<file path="src/rtl/period_sequencer_if.sv">
// Control/status bundle between the period sequencer and its neighbours.
// Signalling: there is no valid/ready pairing here. Every input is a level or
// one-cycle pulse sampled on the rising clock edge. Every output is registered.
// Strobes are one-cycle pulses. stateDbg mirrors the sequencer state for
// checkers and debug.
interface period_sequencer_if #(
   parameter int CNT_W = 8
);
   logic             tick1Hz;
   logic             start;
   logic             incLevel;
   logic             lose;
   logic             pre;
   logic             game;
   logic             answer;
   logic             post;
   logic             startGen;
   logic             stopGen;
   logic             stopCount;
   logic             levelComplete;
   logic             gameOver;
   logic [CNT_W-1:0] secsLeft;
   logic [2:0]       stateDbg;

   // Sequencer side
   modport slave (
      input  tick1Hz, start, incLevel, lose,
      output pre, game, answer, post, startGen, stopGen, stopCount,
             levelComplete, gameOver, secsLeft, stateDbg
   );

   // Controller / game-logic side
   modport master (
      output tick1Hz, start, incLevel, lose,
      input  pre, game, answer, post, startGen, stopGen, stopCount,
             levelComplete, gameOver, secsLeft, stateDbg
   );
endinterface

</file>
<file path="src/rtl/period_sequencer.sv">
// Sequences one game level through PRE -> GAME -> ANSWER -> POST -> JUDGE.
// Each timed period lasts a whole number of 1 Hz ticks. A judge verdict either
// restarts PRE for the next level or ends the game in OVER.
module period_sequencer #(
   parameter int PRE_SECS    = 3,
   parameter int GAME_SECS   = 10,
   parameter int ANSWER_SECS = 5,
   parameter int POST_SECS   = 3,
   parameter int CNT_W       = 8
) (
   input  logic                  Clk100M,
   input  logic                  reset,
   period_sequencer_if.slave     bus
);

   typedef enum logic [2:0] {
      IDLE   = 3'd0,
      PRE    = 3'd1,
      GAME   = 3'd2,
      ANSWER = 3'd3,
      POST   = 3'd4,
      JUDGE  = 3'd5,
      OVER   = 3'd6
   } state_t;

   localparam logic [CNT_W-1:0] PRE_LD    = CNT_W'(PRE_SECS);
   localparam logic [CNT_W-1:0] GAME_LD   = CNT_W'(GAME_SECS);
   localparam logic [CNT_W-1:0] ANSWER_LD = CNT_W'(ANSWER_SECS);
   localparam logic [CNT_W-1:0] POST_LD   = CNT_W'(POST_SECS);
   localparam logic [CNT_W-1:0] ONE       = CNT_W'(1);

   state_t state;

   assign bus.stateDbg = state;

   // State, seconds counter, period one-hots and entry strobes, all registered together.
   // Each strobe is set only on the transition into its state, so it lasts one cycle.
   // A timed state whose count is 1 or lower advances instead of decrementing,
   // so secsLeft never wraps.
   always_ff @(posedge Clk100M) begin
      if (reset) begin
         state              <= IDLE;
         bus.pre            <= 1'b0;
         bus.game           <= 1'b0;
         bus.answer         <= 1'b0;
         bus.post           <= 1'b0;
         bus.gameOver       <= 1'b0;
         bus.startGen       <= 1'b0;
         bus.stopGen        <= 1'b0;
         bus.stopCount      <= 1'b0;
         bus.levelComplete  <= 1'b0;
         bus.secsLeft       <= '0;
      end else begin
         bus.startGen      <= 1'b0;
         bus.stopGen       <= 1'b0;
         bus.stopCount     <= 1'b0;
         bus.levelComplete <= 1'b0;
         case (state)
            IDLE, OVER: begin
               if (bus.start) begin
                  state        <= PRE;
                  bus.gameOver <= 1'b0;
                  bus.pre      <= 1'b1;
                  bus.secsLeft <= PRE_LD;
               end
            end
            PRE: begin
               if (bus.tick1Hz) begin
                  if (bus.secsLeft <= ONE) begin
                     state        <= GAME;
                     bus.pre      <= 1'b0;
                     bus.game     <= 1'b1;
                     bus.startGen <= 1'b1;
                     bus.secsLeft <= GAME_LD;
                  end else begin
                     bus.secsLeft <= bus.secsLeft - ONE;
                  end
               end
            end
            GAME: begin
               if (bus.tick1Hz) begin
                  if (bus.secsLeft <= ONE) begin
                     state        <= ANSWER;
                     bus.game     <= 1'b0;
                     bus.answer   <= 1'b1;
                     bus.stopGen  <= 1'b1;
                     bus.secsLeft <= ANSWER_LD;
                  end else begin
                     bus.secsLeft <= bus.secsLeft - ONE;
                  end
               end
            end
            ANSWER: begin
               if (bus.tick1Hz) begin
                  if (bus.secsLeft <= ONE) begin
                     state         <= POST;
                     bus.answer    <= 1'b0;
                     bus.post      <= 1'b1;
                     bus.stopCount <= 1'b1;
                     bus.secsLeft  <= POST_LD;
                  end else begin
                     bus.secsLeft <= bus.secsLeft - ONE;
                  end
               end
            end
            POST: begin
               if (bus.tick1Hz) begin
                  if (bus.secsLeft <= ONE) begin
                     state             <= JUDGE;
                     bus.post          <= 1'b0;
                     bus.levelComplete <= 1'b1;
                     bus.secsLeft      <= '0;
                  end else begin
                     bus.secsLeft <= bus.secsLeft - ONE;
                  end
               end
            end
            JUDGE: begin
               // A failed verdict takes priority over a pass in the same cycle.
               if (bus.lose) begin
                  state        <= OVER;
                  bus.gameOver <= 1'b1;
               end else if (bus.incLevel) begin
                  state        <= PRE;
                  bus.pre      <= 1'b1;
                  bus.secsLeft <= PRE_LD;
               end
            end
            default: begin
               state        <= IDLE;
               bus.pre      <= 1'b0;
               bus.game     <= 1'b0;
               bus.answer   <= 1'b0;
               bus.post     <= 1'b0;
               bus.gameOver <= 1'b0;
               bus.secsLeft <= '0;
            end
         endcase
      end
   end

endmodule

</file>
<file path="src/flat_wrapper.sv">
// flat-port wrapper written by rule: the top's interface ports become plain ports
module period_sequencer_flat 
#(
   parameter int PRE_SECS    = 3,
   parameter int GAME_SECS   = 10,
   parameter int ANSWER_SECS = 5,
   parameter int POST_SECS   = 3,
   parameter int CNT_W       = 8
)
  (Clk100M, reset, bus_tick1Hz, bus_start, bus_incLevel, bus_lose, bus_pre, bus_game, bus_answer, bus_post, bus_startGen, bus_stopGen, bus_stopCount, bus_levelComplete, bus_gameOver, bus_secsLeft, bus_stateDbg);
  period_sequencer_if #(.CNT_W(CNT_W)) bus_i ();
  input  logic Clk100M;
  input  logic reset;
  input wire logic [$bits(bus_i.tick1Hz)-1:0] bus_tick1Hz;
  input wire logic [$bits(bus_i.start)-1:0] bus_start;
  input wire logic [$bits(bus_i.incLevel)-1:0] bus_incLevel;
  input wire logic [$bits(bus_i.lose)-1:0] bus_lose;
  output wire logic [$bits(bus_i.pre)-1:0] bus_pre;
  output wire logic [$bits(bus_i.game)-1:0] bus_game;
  output wire logic [$bits(bus_i.answer)-1:0] bus_answer;
  output wire logic [$bits(bus_i.post)-1:0] bus_post;
  output wire logic [$bits(bus_i.startGen)-1:0] bus_startGen;
  output wire logic [$bits(bus_i.stopGen)-1:0] bus_stopGen;
  output wire logic [$bits(bus_i.stopCount)-1:0] bus_stopCount;
  output wire logic [$bits(bus_i.levelComplete)-1:0] bus_levelComplete;
  output wire logic [$bits(bus_i.gameOver)-1:0] bus_gameOver;
  output wire logic [$bits(bus_i.secsLeft)-1:0] bus_secsLeft;
  output wire logic [$bits(bus_i.stateDbg)-1:0] bus_stateDbg;
  assign bus_i.tick1Hz = bus_tick1Hz;
  assign bus_i.start = bus_start;
  assign bus_i.incLevel = bus_incLevel;
  assign bus_i.lose = bus_lose;
  assign bus_pre = bus_i.pre;
  assign bus_game = bus_i.game;
  assign bus_answer = bus_i.answer;
  assign bus_post = bus_i.post;
  assign bus_startGen = bus_i.startGen;
  assign bus_stopGen = bus_i.stopGen;
  assign bus_stopCount = bus_i.stopCount;
  assign bus_levelComplete = bus_i.levelComplete;
  assign bus_gameOver = bus_i.gameOver;
  assign bus_secsLeft = bus_i.secsLeft;
  assign bus_stateDbg = bus_i.stateDbg;
  period_sequencer #(.PRE_SECS(PRE_SECS), .GAME_SECS(GAME_SECS), .ANSWER_SECS(ANSWER_SECS), .POST_SECS(POST_SECS), .CNT_W(CNT_W)) u_core (.Clk100M(Clk100M), .reset(reset), .bus(bus_i));
endmodule
</file>
<file path="config.mk">
export PLATFORM = asap7
export DESIGN_NAME = period_sequencer_flat
export DESIGN_NICKNAME = d
export VERILOG_FILES = /design/src/rtl/period_sequencer_if.sv /design/src/rtl/period_sequencer.sv /design/src/flat_wrapper.sv
export SDC_FILE = /design/constraint.sdc
export NUM_CORES = 1
export LEC_CHECK = 0
export ABC_AREA = 1
export BUFFER_PORTS_ARGS = -buffer_cell BUFx2_ASAP7_75t_R
export CAP_MARGIN = 5
export CORE_ASPECT_RATIO = 1.2
export CORE_UTILIZATION = 55
export CORNER = BC
export CTS_CLUSTER_SIZE = 10
export DETAILED_ROUTE_END_ITERATION = 6
export PLACE_DENSITY_LB_ADDON = 0.15
export SLEW_MARGIN = 0
export SYNTH_ARGS = -nofsm -noshare
export SYNTH_HDL_FRONTEND = slang
export SYNTH_SLANG_ARGS = --single-unit
</file>
<file path="constraint.sdc">
# times in ps, capacitances in fF
create_clock -name Clk100M -period 250 [get_ports Clk100M]
set_input_delay 25 -clock Clk100M [delete_from_list [all_inputs] [get_ports Clk100M]]
set_output_delay 25 -clock Clk100M [all_outputs]
set_load 2 [all_outputs]
</file>
=== After elaboration in Yosys (flattened, before gate mapping) ===
Index checks and enable logic that the tools add are counted.

* Register bits: 20
* Logic and storage cells: 99

* Add/subtract/negate cells: 1
* Magnitude comparators: 1
* Equality and inequality tests: 19
* Muxes and demuxes: 40
* Bitwise operators: 9
* Reductions and logical operators: 18

{| class="wikitable"
|+ Operator list
! cell !! count
|-
| $mux W8 || 11
|-
| $pmux W8 S6 || 1
|-
| $mux W3 || 11
|-
| $pmux W3 S6 || 1
|-
| $ne A2 B2 Y1 const B || 8
|-
| $reduce_and A5 Y1 || 3
|-
| $reduce_or A5 Y1 || 3
|-
| $pmux W1 S3 || 4
|-
| $mux W1 || 11
|-
| $reduce_and A10 Y1 || 1
|-
| $reduce_or A2 Y1 || 5
|-
| $eq A3 B3 Y1 const B || 3
|-
| $not A1 Y1 || 9
|-
| $le A8 B1 Y1 const B || 1
|-
| $ne A2 B1 Y1 const B || 4
|-
| $sub A8 B1 Y8 const B || 1
|-
| $reduce_and A7 Y1 || 1
|-
| $eq A3 B2 Y1 const B || 2
|-
| $reduce_and A6 Y1 || 1
|-
| $pmux W1 S4 || 1
|-
| $reduce_or A4 Y1 || 1
|-
| $eq A3 B1 Y1 const B || 1
|-
| $logic_not A3 Y1 || 1
|-
| $ne A3 B3 Y1 const B || 1
|-
| other kinds (2) || 2
|}

=== Logic depth before layout (Yosys ltp) ===
Gate-level depths: netlist of the first run.

* Depth in word-level cells: 4
* Depth in mapped cells: 9
* Depth with buffers taken out: 8

=== Worst setup path after synthesis of the first run ===
OpenSTA, ideal clock, no wires.

* Path type: register to register
* Start: register, netlist name u_core.bus.secsLeft[3]
* End: register, netlist name u_core.bus.secsLeft[5]
* Setup time: 13.9 ps
* Data arrival time: 172.3 ps
* Data required time: 236.1 ps
* Setup slack: 63.7 ps
* Stages on the path, launching flop included: 9
* Clock period less this slack: 186.3 ps
* Cell sequence: DFFHQNx1 NAND2x1 NOR2x1 NAND2x1 BUFx3 OAI21x1 AOI21x1 NAND2x1 AOI21x1

* Word-level cells in the longest chain between the ends: 4

{| class="wikitable"
|+ Ends and longest elaborated chain
! element !! line !! text
|-
| $sub A8 B1 Y8 / $le A8 B1 Y1 (equally long branches) || n/a ||
|-
| $mux W8, on equally long branches (2 in series) || n/a ||
|-
| $pmux W8 S6 * || period_sequencer.sv:58 || <nowiki>case (state)</nowiki>
|}

Every way passes the cells marked *; elsewhere a longest branch is shown, timed or not. The select of a mux whose other input is x is not followed.
A chain may end at the register's enable or synchronous reset.

=== Worst setup path in the final report of the first run ===
* Start: register u_core.state[1], in the netlist u_core.bus.stateDbg[1]
* End: register u_core.state[2], in the netlist u_core.bus.stateDbg[2]

* Word-level cells in the longest chain between the ends: 4

{| class="wikitable"
|+ Ends and longest elaborated chain
! element !! line !! text
|-
| from (decl) || period_sequencer.sv:32 || <nowiki>state_t state;</nowiki>
|-
| from (signal assigned) || period_sequencer.sv:42 || <nowiki>state <= IDLE;</nowiki>
|-
| from (signal assigned) || period_sequencer.sv:61 || <nowiki>state <= PRE;</nowiki>
|-
| from (signal assigned) || period_sequencer.sv:70 || <nowiki>state <= GAME;</nowiki>
|-
| $eq A3 B3 Y1 / $logic_not A3 Y1 (equally long branches) || period_sequencer.sv:58 ||
|-
| $reduce_or A2 Y1 || period_sequencer.sv:58 ||
|-
| $ne A2 B2 Y1 (no source line) || n/a ||
|-
| $reduce_and A10 Y1 (no source line) || n/a ||
|}

Several ways; a longest one is shown, not always the timed one.

==> results of run 1 <==
## registers in the layout, indices dropped and copies added, names as in the netlist
name	cells
u_core.bus.answer	1
u_core.bus.secsLeft	8
u_core.bus.stopCount	1
u_core.bus.stateDbg	3
u_core.bus.pre	1
u_core.bus.game	1
u_core.bus.startGen	1
u_core.bus.post	1
u_core.bus.stopGen	1
u_core.bus.levelComplete	1
u_core.bus.gameOver	1
## power by group
part	switching [W]	internal (W)	total, W
sequential	0.0000534	0.000176	0.000230
combinational	0.000473	0.000270	0.000743
clock	0.0000420	0.0000187	0.0000607
total	0.000568	0.000465	0.00103
## layout by cell type (no fill, tap or decap)
cell / instances
INVx6: 1
AOI21x1: 22
INVx3: 1
INVx8: 1
AO21x1: 5
OAI21x1: 20
AOI22x1: 1
NAND2x1: 33
OAI22x1: 2
BUFx3: 3
NAND3x1: 12
DFFHQNx1: 20
INVx4: 1
AND2x4: 1
NOR2x2: 3
INVx2: 3
BUFx2: 28
AND3x1: 3
XOR2x2: 4
OA21x2: 1
INVx1: 28
NOR2x1: 29
NAND2x2: 5
AND2x2: 2
## per-stage QoR
step	cell area, um2	hold slack (ps)
final	27.09	8.695
after global routing	27.09	9.622
after CTS	27.09	9.319
after detailed placement	26.80	43.37
after global placement	26.80	43.13
after floorplan	24.01	30.19
## layout make-up
cell class / instances / area, um2
clock inverters: 1 / 0.07290
inverters: 34 / 1.750
multi-input cells: 143 / 15.62
well taps: 52 / 1.516
repair buffers: 28 / 2.085
clock buffers: 3 / 0.2187
flip-flops and latches: 20 / 5.832
fillers: 268 / 14.99
## how the worst max path moves through the flow
| stage | from | to | cells past startpoint |
|---|---|---|---|
| 4_1_cts | u_core.bus.stateDbg[1]$_SDFFE_PP0P_ | u_core.bus.stateDbg[2]$_SDFFE_PP0P_ | 8 |
| 3_3_place_gp | u_core.bus.stateDbg[1]$_SDFFE_PP0P_ | u_core.bus.secsLeft[3]$_SDFFE_PP0P_ | 8 |
| 2_1_floorplan | u_core.bus.secsLeft[3]$_SDFFE_PP0P_ | u_core.bus.secsLeft[5]$_SDFFE_PP0P_ | 8 |
| 5_1_grt | u_core.bus.stateDbg[1]$_SDFFE_PP0P_ | u_core.bus.secsLeft[4]$_SDFFE_PP0P_ | 8 |
| 3_5_place_dp | u_core.bus.stateDbg[1]$_SDFFE_PP0P_ | u_core.bus.secsLeft[3]$_SDFFE_PP0P_ | 8 |
| 6_report | u_core.bus.stateDbg[1]$_SDFFE_PP0P_ | u_core.bus.stateDbg[2]$_SDFFE_PP0P_ | 8 |
## critical path, cell delays in order (launching register included)
cell and delay, ps:
DFFHQNx1 77, INVx6 16, NAND2x2 13, AOI21x1 25, INVx4 16, NAND2x2 12
NAND2x1 23, NAND3x1 12, AOI21x1 10
## routing by layer
metal,share of wire,vias to the layer above,wire length [um]
M5,0.022,0,9
M4,0.048,15,20
M1,-,689,-
M6,0,0,0
M2,0.37,850,155
M7,0,-,0
M3,0.55,66,230
## logic make-up (layout without fill, tap and decap cells)
logic type / after synthesis / count (layout) / synth area share
and+or+nand+nor: 88 / 88 / 0.3789
AOI/OAI and AO/OA: 51 / 51 / 0.2447
buffers and inverters: 41 / 66 / 0.1069
DFF: 20 / 20 / 0.2429
xor gates and xnor gates: 4 / 4 / 0.02672
==> Implementation_results.wiki, run 1 <==
{| class="wikitable"
! Metric !! Value
|-
| Number of cells traversed by the worst hold path || 3
|-
| Quantity of I/O buffers inserted on ports || 25
|-
| GRT busiest layer || M3
|-
| Die outline area || 74.18 um2
|-
| Final count of negative-setup-slack endpoints || 0
|-
| Final Hold Fails || 0
|-
| M4 Track Usage GR || 0.01761
|-
| Antenna Nets Post-Route || 0
|-
| Most area-consuming cells after synthesis || DFFHQNx1, NAND2x1, AOI21x1
|-
| Cell taking the most area after synthesis || DFFHQNx1
|-
| Placed Cells || approximately 280
|-
| Launching point of the worst reg2reg path || u_core.bus.stateDbg[1]$_SDFFE_PP0P_
|-
| Startpoint types || register
|-
| Starting utilization of the core area || 0.5707
|-
| Synth-to-Final Area Change || 12.81%
|-
| Global route overflow || 0
|-
| Maximum fanout along the worst path || 8
|-
| Source-to-sink clock delay at the later pin of the worst-skew pair || roughly 36 ps
|-
| Overall power after layout || ~0.0010 W
|-
| Post-synthesis sequential element count || 20
|-
| Summed negative setup slack over all endpoints || 0 ps
|-
| Hold EP || u_core.bus.gameOver$_SDFFE_PP0P_
|-
| Unique cell type count in the Yosys netlist || 25
|-
| Grt M3 use || 0.1696
|-
| Data arrival at the endpoint of the critical path || 243 ps
|-
| Final standard cell utilization of the core || 0.6438
|-
| Worst endpoint required time || ~280 ps
|-
| Shortest period the worst path allows || 216.6 ps
|-
| Number of iterations in the first detailed-routing pass || 2
|-
| Global routing usage on M2 || 0.1484
|-
| Max-capacitance violation count || 0
|-
| Final routed wire length divided by cell count || around 1.5 um
|-
| Vertical die dimension || 9.237 um
|-
| X dimension of the die || 8.031 um
|-
| CTS Hold Buffers Added || 0
|-
| Setup Fix Bufs, Post-CTS || 0
|-
| Total detailed-routing wirelength || 416 um
|-
| Fin nets || around 240
|-
| Clock tree skew after final layout || about 3.3 ps
|-
| Cell with the most instances after synthesis || NAND2x1
|-
| Depth of the worst register-to-register path || 8
|-
| CTS H-tree depth || 1
|-
| Number of buffers on the longest clock path || 2
|-
| Final HPWL from detailed placement || 356.9 um
|-
| Kind of path behind the tightest hold check || primary input to register
|-
| Syn Nets || 210
|-
| Reg2Reg Capture Point || u_core.bus.stateDbg[2]$_SDFFE_PP0P_
|-
| Io pins || 26
|-
| TritonCTS clock tree || done
|-
| Result of the run || finished, final reports clean
|-
| Global routing usage summed across all routing layers || 0.07392
|-
| Area of the mapped netlist || 24.01 um2
|-
| Share of flip-flops with an asynchronous set or reset || 0
|-
| Least setup slack across all paths after layout || between 30 and 40 ps
|-
| Post-cts resize count || 0
|-
| Top-area cell type share of the netlist area || 0.2429
|-
| Clock root buffer || BUFx2
|-
| R2R setup slack || between 30 and 40 ps
|-
| Synth top cells by count || NAND2x1, NOR2x1, INVx1
|-
| Place WS || between 30 and 40 ps
|-
| Floorplan row count || 26
|-
| Area of the core || between 40 and 50 um2
|-
| Worst voltage drop across the vdd grid || approximately 6.5 mV
|-
| Gate count of the mapped netlist || approximately 200
|-
| Wire length of the first global-routing pass || 716 um
|-
| Via count of the first global-routing pass || about 1600
|-
| Worst slew pin tran || around 90 ps
|-
| Finished Layout Cells || ~280
|-
| Largest net degree at the start of global routing || 13
|-
| Fraction of the yosys area taken by sequential cells || 0.2429
|-
| Count of clock tree sinks || 20
|-
| Critical Path Sink Type || register
|-
| RSZ-0062 raised after global routing || no
|-
| Placer Congestion || 0.5069
|-
| Crit share post-route || 0.8663
|-
| Vias/cell || ~5.8
|-
| 1st-iter DRT viols || 23
|-
| Vias || roughly 1600
|-
| Clock slew seen by the registers of the worst setup and hold paths || roughly 28 ps
|-
| Fmax || roughly 4600 MHz
|-
| YS warnings || 1
|-
| DR DRC count || 0
|-
| ANT cells || 0
|-
| Leak Pwr || 16.41 nW
|-
| Cell Pwr Density || approximately 38000 mW/mm2
|-
| Top_reg_cell synth || DFFHQNx1
|-
| Share of post-route cells with drive strength above 1 || 0.2358
|-
| Category of the most critical setup path || register to register
|-
| Worst min-delay path startpoint || bus_lose
|-
| Mean Syn Cell Area || between 0.1 and 0.15 um2
|-
| Final Max Tran Viols || 0
|-
| Worst-case headroom to the max-slew limit || 0.7247
|-
| Num CTS Buffers || 3
|}
Note: power is estimated with default switching activity, not from simulation.
==> run 2, diff against run 1 <==
CORE_UTILIZATION = 54   (was 55)
CTS_BUF_LIST = BUFx4_ASAP7_75t_R BUFx8_ASAP7_75t_R   (was default)
clock period = 179 ps   (was 250 ps; I/O delays follow)
==> Implementation_results.wiki, run 2 (synthesis results as in run 1) <==
{| class="wikitable"
! Metric !! Value
|-
| Result of the run || finished with violations
|-
| Violated checks || negative setup slack
|-
| TritonCTS clock tree || done
|-
| Finished Layout Cells || 320
|-
| Worst endpoint required time || between 200 and 250 ps
|-
| Critical Path Sink Type || register
|-
| RSZ-0062 raised after global routing || yes
|-
| Fin nets || ~280
|-
| Most frequent cells in the layout || BUFx3, NAND2x1, BUFx2
|-
| Maximum fanout along the worst path || 8
|-
| M2 Wirelength || approximately 160 um
|-
| Wire length of the first global-routing pass || slightly above 700 um
|-
| Final Hold Fails || 0
|-
| Quantity of I/O buffers inserted on ports || 25
|-
| Worst slew pin tran || around 70 ps
|-
| Crit path largest cell delay || between 40 and 50 ps
|-
| Placed Cells || approximately 300
|-
| Final routed wire length divided by cell count || between 1 and 1.5 um
|-
| Clock slew seen by the registers of the worst setup and hold paths || between 15 and 20 ps
|-
| Highest metal layer with signal wires || M5
|-
| Place WS || between 0.5 and 0.6 ps
|-
| Placer Congestion || between 0.5 and 0.6
|-
| Die outline area || between 70 and 80 um2
|-
| Vias || ~1800
|-
| Worst-case headroom to the max-slew limit || 0.7851
|-
| CTS H-tree depth || 1
|-
| Io pins || 26
|-
| Clock root buffer || BUFx4
|-
| Overall power after layout || ~0.0016 W
|-
| M4 routed wirelength || ~24 um
|-
| Largest net degree at the start of global routing || 13
|-
| Number of buffers on the longest clock path || 2
|-
| Clock tree skew after final layout || 2.553 ps
|-
| Slowest stage cell on the critical path || DFFHQNx1
|-
| Share of post-route cells with drive strength above 1 || 0.3694
|-
| Area of the core || 42.46 um2
|-
| DR DRC count || 0
|-
| Via count of the first global-routing pass || ~1700
|-
| Data arrival at the endpoint of the critical path || around 210 ps
|-
| Synth-to-Final Area Change || 29.45%
|-
| Post-place instance area || about 29 um2
|-
| Starting utilization of the core area || 0.5656
|-
| Vertical die dimension || a little over 9 um
|-
| Shortest period the worst path allows || 179.6 ps
|-
| Fmax || ~5600 MHz
|-
| Vias/cell || 5.703
|-
| Register ranked first by flip-flop count || u_core.bus.secsLeft
|-
| Num CTS Buffers || 3
|-
| Post-route cell area || between 30 and 40 um2
|-
| Max-capacitance violation count || 0
|-
| Category of the most critical setup path || register to register
|-
| Antenna Nets Post-Route || 0
|-
| Crit share post-route || 1.003
|-
| X dimension of the die || approximately 8 um
|-
| Worst voltage drop across the vdd grid || slightly below 10 mV
|-
| Cell Pwr Density || 52770 mW/mm2
|-
| Cells along the critical path || BUFx6f > INVx6 > NAND2x2 > AOI21x1 > INVx4 > AOI21x1 > NOR2x2 > OAI21x1 > NOR2x2
|-
| Number of iterations in the first detailed-routing pass || 2
|-
| Floorplan row count || 26
|-
| Most common cell after layout, fill and taps aside || BUFx3
|-
| Final Max Tran Viols || 0
|-
| 1st-iter DRT viols || 14
|-
| Least setup slack across all paths after layout || -0.5586 ps
|-
| Flip-flop count of the largest register, all copies and words added || 8
|-
| Leak Pwr || roughly 22 nW
|-
| ANT cells || 0
|-
| Final HPWL from detailed placement || 373.1 um
|-
| Kind of path behind the tightest hold check || primary input to register
|-
| Startpoint types || register
|-
| Count of clock tree sinks || 20
|-
| Total detailed-routing wirelength || ~470 um
|-
| Global routing usage summed across all routing layers || 0.07383
|-
| Global route overflow || 0
|-
| M3 layer wire length in the routed design || about 270 um
|-
| Final count of negative-setup-slack endpoints || 2
|-
| Source-to-sink clock delay at the later pin of the worst-skew pair || 40 ps
|}
## run 2: cell types whose count changed in the layout (fill, tap and decap cells not counted), sizes merged
cell,previous run,this run
BUF,31,70
## run 2: worst max-delay path: cells and delay by family, from the launching register on
kind,cells,cell delay (ps)
DFF,1,41
AOI/OAI and AO/OA,3,43
buffers and inverters,3,39
and+or+nand+nor,3,42
## run 2: area by class of cell
type | instances | area (um2)
Clock inverter | 1 | 0.07290
Timing Repair Buffer | 67 | 5.730
Inverter | 34 | 1.779
Clock buffer | 3 | 0.3062
Tap cell | 52 | 1.516
Fill cell | 244 | 11.37
Multi-Input combinational cell | 143 | 15.85
Sequential cell | 20 | 5.832
## run 2: metal layers
layer,up-vias,track usage
M3,57,0.1688
M7,-,0
M4,15,0.02116
M5,0,0.02352
M1,767,-
M2,986,0.1403
M6,0,0
## run 2: path summary, 6_finish.rpt
check                                       from                                   to  slack [ps]  depth (start not counted)
max reg2reg  u_core.bus.stateDbg[1]$_SDFFE_PP0P_  u_core.bus.secsLeft[3]$_SDFFE_PP0P_        -0.6                          9
max          u_core.bus.stateDbg[1]$_SDFFE_PP0P_  u_core.bus.secsLeft[3]$_SDFFE_PP0P_        -0.6                          9
min                                        reset  u_core.bus.stateDbg[2]$_SDFFE_PP0P_           5                          3
min reg2reg       u_core.bus.answer$_SDFFE_PP0P_       u_core.bus.answer$_SDFFE_PP0P_          43                          3
## run 2: repair_timing
item                                    4_1_cts  5_1_grt
endpoints found under the setup margin        0        9
setup buffers                                 0       12
gates resized for setup                       0        6
endpoints found under the hold margin         1        0
hold buffers                                  1        0
## run 2: per-stage QoR
stage	hold WS (ps)	utilization	setup TNS (ps)
detailed placement	42.76	0.6906	0
global placement	42.18	0.6906	0
global route	6.311	0.7321	-40.13
finish	4.605	0.7321	-0.6644
CTS	5.254	0.7012	0
floorplan	23.09	-	-6.744
## run 2: report_power, final
| part | internal, W | switching [W] | total, W |
|---|---|---|---|
| Combinational | 0.000509 | 0.000756 | 0.00126 |
| Clock | 0.0000434 | 0.0000572 | 0.000101 |
| Sequential | 0.000246 | 0.0000288 | 0.000275 |
